<file path="config.mk">
export PLATFORM = asap7
export DESIGN_NAME = seg7_hex_reader
export DESIGN_NICKNAME = d
export VERILOG_FILES = /design/src/rtl/seg7_pkg.sv /design/src/rtl/seg7_pattern_decode.sv /design/src/rtl/seg7_hex_reader.sv
export SDC_FILE = /design/constraint.sdc
export NUM_CORES = 1
export LEC_CHECK = 0
export ABC_AREA = 1
export BUFFER_PORTS_ARGS = -buffer_cell BUFx4_ASAP7_75t_R
export CAP_MARGIN = 20
export CORE_ASPECT_RATIO = 0.6
export CORE_MARGIN = 1.2
export CORE_UTILIZATION = 45
export CORNER = WC
export DETAILED_ROUTE_END_ITERATION = 8
export PLACE_DENSITY = 0.71
export SYNTH_ARGS = -nofsm -noshare
export SYNTH_HDL_FRONTEND = slang
export SYNTH_SLANG_ARGS = --single-unit
</file>
<file path="constraint.sdc">
# times in ps, capacitances in fF
create_clock -name i_clk -period 406 [get_ports i_clk]
set_input_delay 81.2 -clock i_clk [delete_from_list [all_inputs] [get_ports i_clk]]
set_output_delay 81.2 -clock i_clk [all_outputs]
set_load 2 [all_outputs]
</file>
<file path="src/rtl/seg7_pkg.sv">
// Shared constants and types for the 7-segment read-back path.
// SEG7_DP_EN widens the compared pattern to include the decimal point.
package seg7_pkg;

`ifdef SEG7_DP_EN
   localparam int SEG7_PAT_W = 8;
`else
   localparam int SEG7_PAT_W = 7;
`endif

   // Active-high glyphs, bit order {a,b,c,d,e,f,g}
   localparam logic [6:0] SEG7_BLANK   = 7'b0000000;
   localparam logic [6:0] SEG7_GLYPH_0 = 7'b1111110;
   localparam logic [6:0] SEG7_GLYPH_1 = 7'b0110000;
   localparam logic [6:0] SEG7_GLYPH_2 = 7'b1101101;
   localparam logic [6:0] SEG7_GLYPH_3 = 7'b1111001;
   localparam logic [6:0] SEG7_GLYPH_4 = 7'b0110011;
   localparam logic [6:0] SEG7_GLYPH_5 = 7'b1011011;
   localparam logic [6:0] SEG7_GLYPH_6 = 7'b1011111;
   localparam logic [6:0] SEG7_GLYPH_7 = 7'b1110000;
   localparam logic [6:0] SEG7_GLYPH_8 = 7'b1111111;
   localparam logic [6:0] SEG7_GLYPH_9 = 7'b1111011;
   localparam logic [6:0] SEG7_GLYPH_A = 7'b1110111;
   localparam logic [6:0] SEG7_GLYPH_B = 7'b0011111;
   localparam logic [6:0] SEG7_GLYPH_C = 7'b1001110;
   localparam logic [6:0] SEG7_GLYPH_D = 7'b0111101;
   localparam logic [6:0] SEG7_GLYPH_E = 7'b1001111;
   localparam logic [6:0] SEG7_GLYPH_F = 7'b1000111;

   typedef enum logic {
      TRACK = 1'b0,
      HOLD  = 1'b1
   } seg7_state_e;

endpackage

</file>
<file path="src/rtl/seg7_pattern_decode.sv">
// Combinational inverse of the hex-to-7-segment table.
// Illegal patterns report err with code 0; the all-off pattern reports blank.
module seg7_pattern_decode
   import seg7_pkg::*;
(
   input  logic [6:0] pattern_i,
   output logic [3:0] code_o,
   output logic       err_o,
   output logic       blank_o
);

   always_comb begin
      code_o  = 4'h0;
      err_o   = 1'b0;
      blank_o = 1'b0;
      case (pattern_i)
         SEG7_GLYPH_0: code_o = 4'h0;
         SEG7_GLYPH_1: code_o = 4'h1;
         SEG7_GLYPH_2: code_o = 4'h2;
         SEG7_GLYPH_3: code_o = 4'h3;
         SEG7_GLYPH_4: code_o = 4'h4;
         SEG7_GLYPH_5: code_o = 4'h5;
         SEG7_GLYPH_6: code_o = 4'h6;
         SEG7_GLYPH_7: code_o = 4'h7;
         SEG7_GLYPH_8: code_o = 4'h8;
         SEG7_GLYPH_9: code_o = 4'h9;
         SEG7_GLYPH_A: code_o = 4'hA;
         SEG7_GLYPH_B: code_o = 4'hB;
         SEG7_GLYPH_C: code_o = 4'hC;
         SEG7_GLYPH_D: code_o = 4'hD;
         SEG7_GLYPH_E: code_o = 4'hE;
         SEG7_GLYPH_F: code_o = 4'hF;
         SEG7_BLANK:   blank_o = 1'b1;
         default:      err_o   = 1'b1;
      endcase
   end

endmodule

</file>
<file path="src/rtl/seg7_hex_reader.sv">
// Reads a debounced 7-segment pattern back to a hex nibble on a valid/ready port.
// Optional decimal point tracking is enabled with SEG7_DP_EN.
module seg7_hex_reader #(
   parameter int STABLE_CYCLES = 4,
   parameter int ACTIVE_LOW    = 0
) (
   input  logic       i_clk,
   input  logic       i_rst_n,
   input  logic       i_a,
   input  logic       i_b,
   input  logic       i_c,
   input  logic       i_d,
   input  logic       i_e,
   input  logic       i_f,
   input  logic       i_g,
`ifdef SEG7_DP_EN
   input  logic       i_dp,
   output logic       o_dp,
`endif
   input  logic       i_ready,
   output logic [3:0] o_code,
   output logic       o_err,
   output logic       o_valid,
   output logic       o_overrun,
   output logic       o_dbg_state
);
   import seg7_pkg::*;

   localparam int         W       = SEG7_PAT_W;
   localparam logic [7:0] CNT_MAX = 8'(STABLE_CYCLES - 1);

   logic [W-1:0] pins, pat_in;
   logic [W-1:0] s1_q, s2_q, p_q, last_q, last_d;
   logic [7:0]   cnt_q, cnt_d;
   seg7_state_e  state_q, state_d;
   logic [3:0]   code_q, code_d, dec_code;
   logic         err_q, err_d, valid_q, valid_d, ovr_q, ovr_d;
   logic         dec_err, dec_blank, same, accept, report;

`ifdef SEG7_DP_EN
   logic dp_q, dp_d;
   assign pins = {i_a, i_b, i_c, i_d, i_e, i_f, i_g, i_dp};
   assign o_dp = dp_q;
`else
   assign pins = {i_a, i_b, i_c, i_d, i_e, i_f, i_g};
`endif

   assign pat_in = (ACTIVE_LOW != 0) ? ~pins : pins;
   assign same   = (s2_q == p_q);

   // Blank/glyph decisions look only at a..g, so a lone dp still counts as blank
   seg7_pattern_decode u_dec (
      .pattern_i (s2_q[W-1 -: 7]),
      .code_o    (dec_code),
      .err_o     (dec_err),
      .blank_o   (dec_blank)
   );

   always_comb begin
      cnt_d = 8'd0;
      if (same) cnt_d = (cnt_q == CNT_MAX) ? cnt_q : cnt_q + 8'd1;
   end

   always_comb begin
      state_d = state_q;
      accept  = 1'b0;
      case (state_q)
         TRACK: if (same && cnt_q == CNT_MAX) begin
            accept  = 1'b1;
            state_d = HOLD;
         end
         HOLD:    if (!same) state_d = TRACK;
         default: state_d = TRACK;
      endcase
   end

   // A stable pattern equal to the last accepted one (e.g. after a short glitch) is not re-reported
   assign report = accept && (s2_q != last_q) && !dec_blank;
   assign last_d = accept ? s2_q : last_q;

   // Handshake: a word transfers on any edge where o_valid && i_ready; new data may
   // replace un-taken data (flagged by o_overrun) and valid never drops without a transfer.
   always_comb begin
      valid_d = valid_q;
      code_d  = code_q;
      err_d   = err_q;
      ovr_d   = 1'b0;
`ifdef SEG7_DP_EN
      dp_d    = dp_q;
`endif
      if (report) begin
         valid_d = 1'b1;
         code_d  = dec_code;
         err_d   = dec_err;
         ovr_d   = valid_q && !i_ready;
`ifdef SEG7_DP_EN
         dp_d    = s2_q[0];
`endif
      end else if (valid_q && i_ready) begin
         valid_d = 1'b0;
      end
   end

   always_ff @(posedge i_clk) begin
      if (!i_rst_n) begin
         s1_q    <= '0;
         s2_q    <= '0;
         p_q     <= '0;
         last_q  <= '0;
         cnt_q   <= 8'd0;
         state_q <= TRACK;
         code_q  <= 4'h0;
         err_q   <= 1'b0;
         valid_q <= 1'b0;
         ovr_q   <= 1'b0;
`ifdef SEG7_DP_EN
         dp_q    <= 1'b0;
`endif
      end else begin
         s1_q    <= pat_in;
         s2_q    <= s1_q;
         p_q     <= s2_q;
         last_q  <= last_d;
         cnt_q   <= cnt_d;
         state_q <= state_d;
         code_q  <= code_d;
         err_q   <= err_d;
         valid_q <= valid_d;
         ovr_q   <= ovr_d;
`ifdef SEG7_DP_EN
         dp_q    <= dp_d;
`endif
      end
   end

   assign o_code      = code_q;
   assign o_err       = err_q;
   assign o_valid     = valid_q;
   assign o_overrun   = ovr_q;
   assign o_dbg_state = logic'(state_q);

endmodule

</file>
==> impl_metrics.csv <==
group,metric,value,unit
timing,finalSetupTns,0,ps
synth,ys_types,28,
global_route,grt_pass1_vias,1881,
clocking,tritoncts,"built",
clocking,cts_buffer_depth,2,
floorplan,pin_count,18,
synth,synth-seq-area-share,0.3704,
clocking,path_clk_slew,41,ps
run,max_cap_violations,0,
layout,antenna_cells,0,
detailed_routing,drc_errors,0,
power,p_per_area,5110,nW/µm²
worst_setup_path,worstSetupPathType,"reg -> reg",
hold_path,hold_path_class,"in -> reg",
global_route,grt_max_degree,18,
timing,finalWorstSetupSlack,16.94,ps
placement,io_buffers,17,
synth,synth.area.top_cells,"DFFHQNx1 37%, NOR2x1 11%, NAND2x1 9.3%",
worst_setup_path,crit_start,"s2_q[1]",
hold_path,hp-start,"i_f",
detailed_routing,firstDrtPassIters,2,
clocking,hold_buffers,0,
detailed_routing,routed_wl,527,µm
power,leakagePower,538.6,nW
timing,fin_skew,5.457,ps
synth,yosys_warnings,1,
floorplan,rows,24,
clocking,cts_sinks,44,
floorplan,die_y,9.196,µm
global_route,grt_first_pass_wirelength,886,µm
worst_setup_path,cp.required,469,ps
worst_setup_path,worst-endpoint-arrival,452,ps
floorplan,die_x,13.73,µm
timing,clock.fmax,2.570,GHz
clocking,h-tree-depth,2,
synth,yosysTopAreaCell,"DFFHQNx1",
floorplan,die-area,126.2,µm²
layout,syn2layout_area_growth,16.58,%
hold_path,holdPathStages,2,
placement,gp_congestion,0.5560,
floorplan,initial_utilization,0.4760,
detailed_routing,vias,2005,
placement,dp.cells,335,
synth,netlist.area_leader.share,0.3704,
worst_setup_path,critPathLaunchType,"flop",
placement,dp_hpwl,425.2,µm
worst_setup_path,end_kind,"flop",
timing,hold_viol_final,0,
timing,worst_slew_pin_slew,107.6,ps
timing,rsz0062_at_grt,"false",
layout,final_nets,313,
layout,final_cell_mix,"44 x DFFHQNx1, 41 x NOR2x1, 37 x NAND2x1",
layout,final_common_cell,"DFFHQNx1",
clocking,clk_latency,84,ps
global_route,grt.total_usage,0.05446,
synth,syn-num-nets,267,
clocking,numCtsBuffers,5,
layout,seqCellArea,12.83,µm²
detailed_routing,antenna_left,0,
detailed_routing,drt-vias-per-instance,5.696,
clocking,cts-root-buf,"BUFx4",
placement,pre_cts_ws,12.72,ps
synth,ys_ff_latch,44,
worst_setup_path,r2r_start,"s2_q[1]",
detailed_routing,wire_per_inst,1.497,µm
outcome,outcome,"completed",
timing,fin_hold_ws,33.24,ps
detailed_routing,dr.first_iter.drc_count,33,
timing,setup_violations,0,
synth,syn_inst,257,
synth,postSynthAreaPerCell,0.1348,µm²
placement,dpl_cell_area,38.45,µm²
timing,fin_crit_sh,0.9583,
layout,final_cell_area,40.39,µm²
worst_setup_path,critPathMaxFanout,8,
layout,fin_cells,352,
worst_setup_path,reg2reg_depth,7,
floorplan,core_area,72.78,µm²
global_route,overflow,0,
synth,syn_area,34.64,µm²
layout,layout-drive-gt1-share,0.3717,
timing,min_period,389.1,ps
timing,slew_headroom,0.6637,
layout,nFillCells,362,
timing,final-max-slew-violation-count,0,
layout,multiInputGateArea,19.00,µm²
power,vdd_drop_max,2.884,mV
[what timing repair did]
item                                    in CTS  in global routing
endpoints found under the setup margin       0                  9
resized for setup                            0                  6
setup buffers                                0                  9
[area by class of cell]
| class | instances | share of cell area |
|---|---|---|
| repair buffers | 49 | 0.1141 |
| clock inverters | 2 | 0.004693 |
| well taps | 48 | 0.03466 |
| inverters | 29 | 0.03502 |
| clock buffers | 6 | 0.02347 |
| flip-flops and latches | 44 | 0.3177 |
| multi-input cells | 174 | 0.4704 |
[synth_stat cells (all sizes together)]
| master | number |
|---|---|
| INV | 29 |
| AND2 | 14 |
| OA21 | 4 |
| NOR2 | 51 |
| AND3 | 9 |
| BUF | 10 |
| NOR3 | 3 |
| XOR2 | 12 |
| DFFHQN | 44 |
| NAND3 | 4 |
| OAI21 | 9 |
| NAND2 | 43 |
| AO21 | 8 |
| XNOR2 | 7 |
| OR3 | 2 |
| AOI21 | 8 |
[kinds of logic after synthesis]
kind of cell / after synthesis / share of synthesized area
XOR/XNOR: 19 / 0.09091
AND/OR/NAND/NOR: 126 / 0.3657
AO/OA/AOI/OAI: 29 / 0.08923
flip-flops: 44 / 0.3704
buffers and inverters: 39 / 0.08375
[registers in the layout, summed over array words and instances, names as in the netlist]
register and cells:
s2_q 7, cnt_q 8, o_code 4, p_q 7
o_dbg_state 1, last_q 7, s1_q 7, o_valid 1
o_err 1, o_overrun 1
[per-layer routing]
layer,vias up,GRT usage,routed length [µm]
M7,-,0,0
M6,0,0,0
M5,0,0.01339,9
M4,11,0.02862,53
M3,76,0.08139,202
M2,1061,0.1445,262
M1,857,-,-
[worst max-delay path, stage by stage, from the launching register on]
cell,delay (ps)
DFFHQNx1,86
BUFx6f,41
XOR2x1,46
NOR3x2,34
NAND2x2,25
BUFx2,35
NOR2x1,44
AND3x1,55
[worst paths after layout]
kind | to | slack (ps)
worst max register to register | cnt_q[5] | 17
worst max-delay path | cnt_q[5] | 17
worst min-delay path | s1_q[1] | 33
worst min register to register | s2_q[5] | 68
[stage by stage]
step | util | total power, mW
final | 0.5549 | 0.2064
after global routing | 0.5549 | 0.2116
after CTS | 0.5439 | 0.2057
after detailed placement | 0.5282 | 0.1344
after global placement | 0.5282 | 0.1343
after floorplan | - | 0.1299
[where the power goes]
| part | internal, mW | switching, mW | total, mW | leakage, nW |
|---|---|---|---|---|
| Combinational | 0.0128 | 0.0146 | 0.0278 | 402 |
| Sequential | 0.102 | 0.00135 | 0.104 | 115 |
| Clock | 0.0391 | 0.0357 | 0.0748 | 21.3 |
| Total | 0.154 | 0.0516 | 0.206 | 539 |
Note: power is estimated with default switching activity, not from simulation.
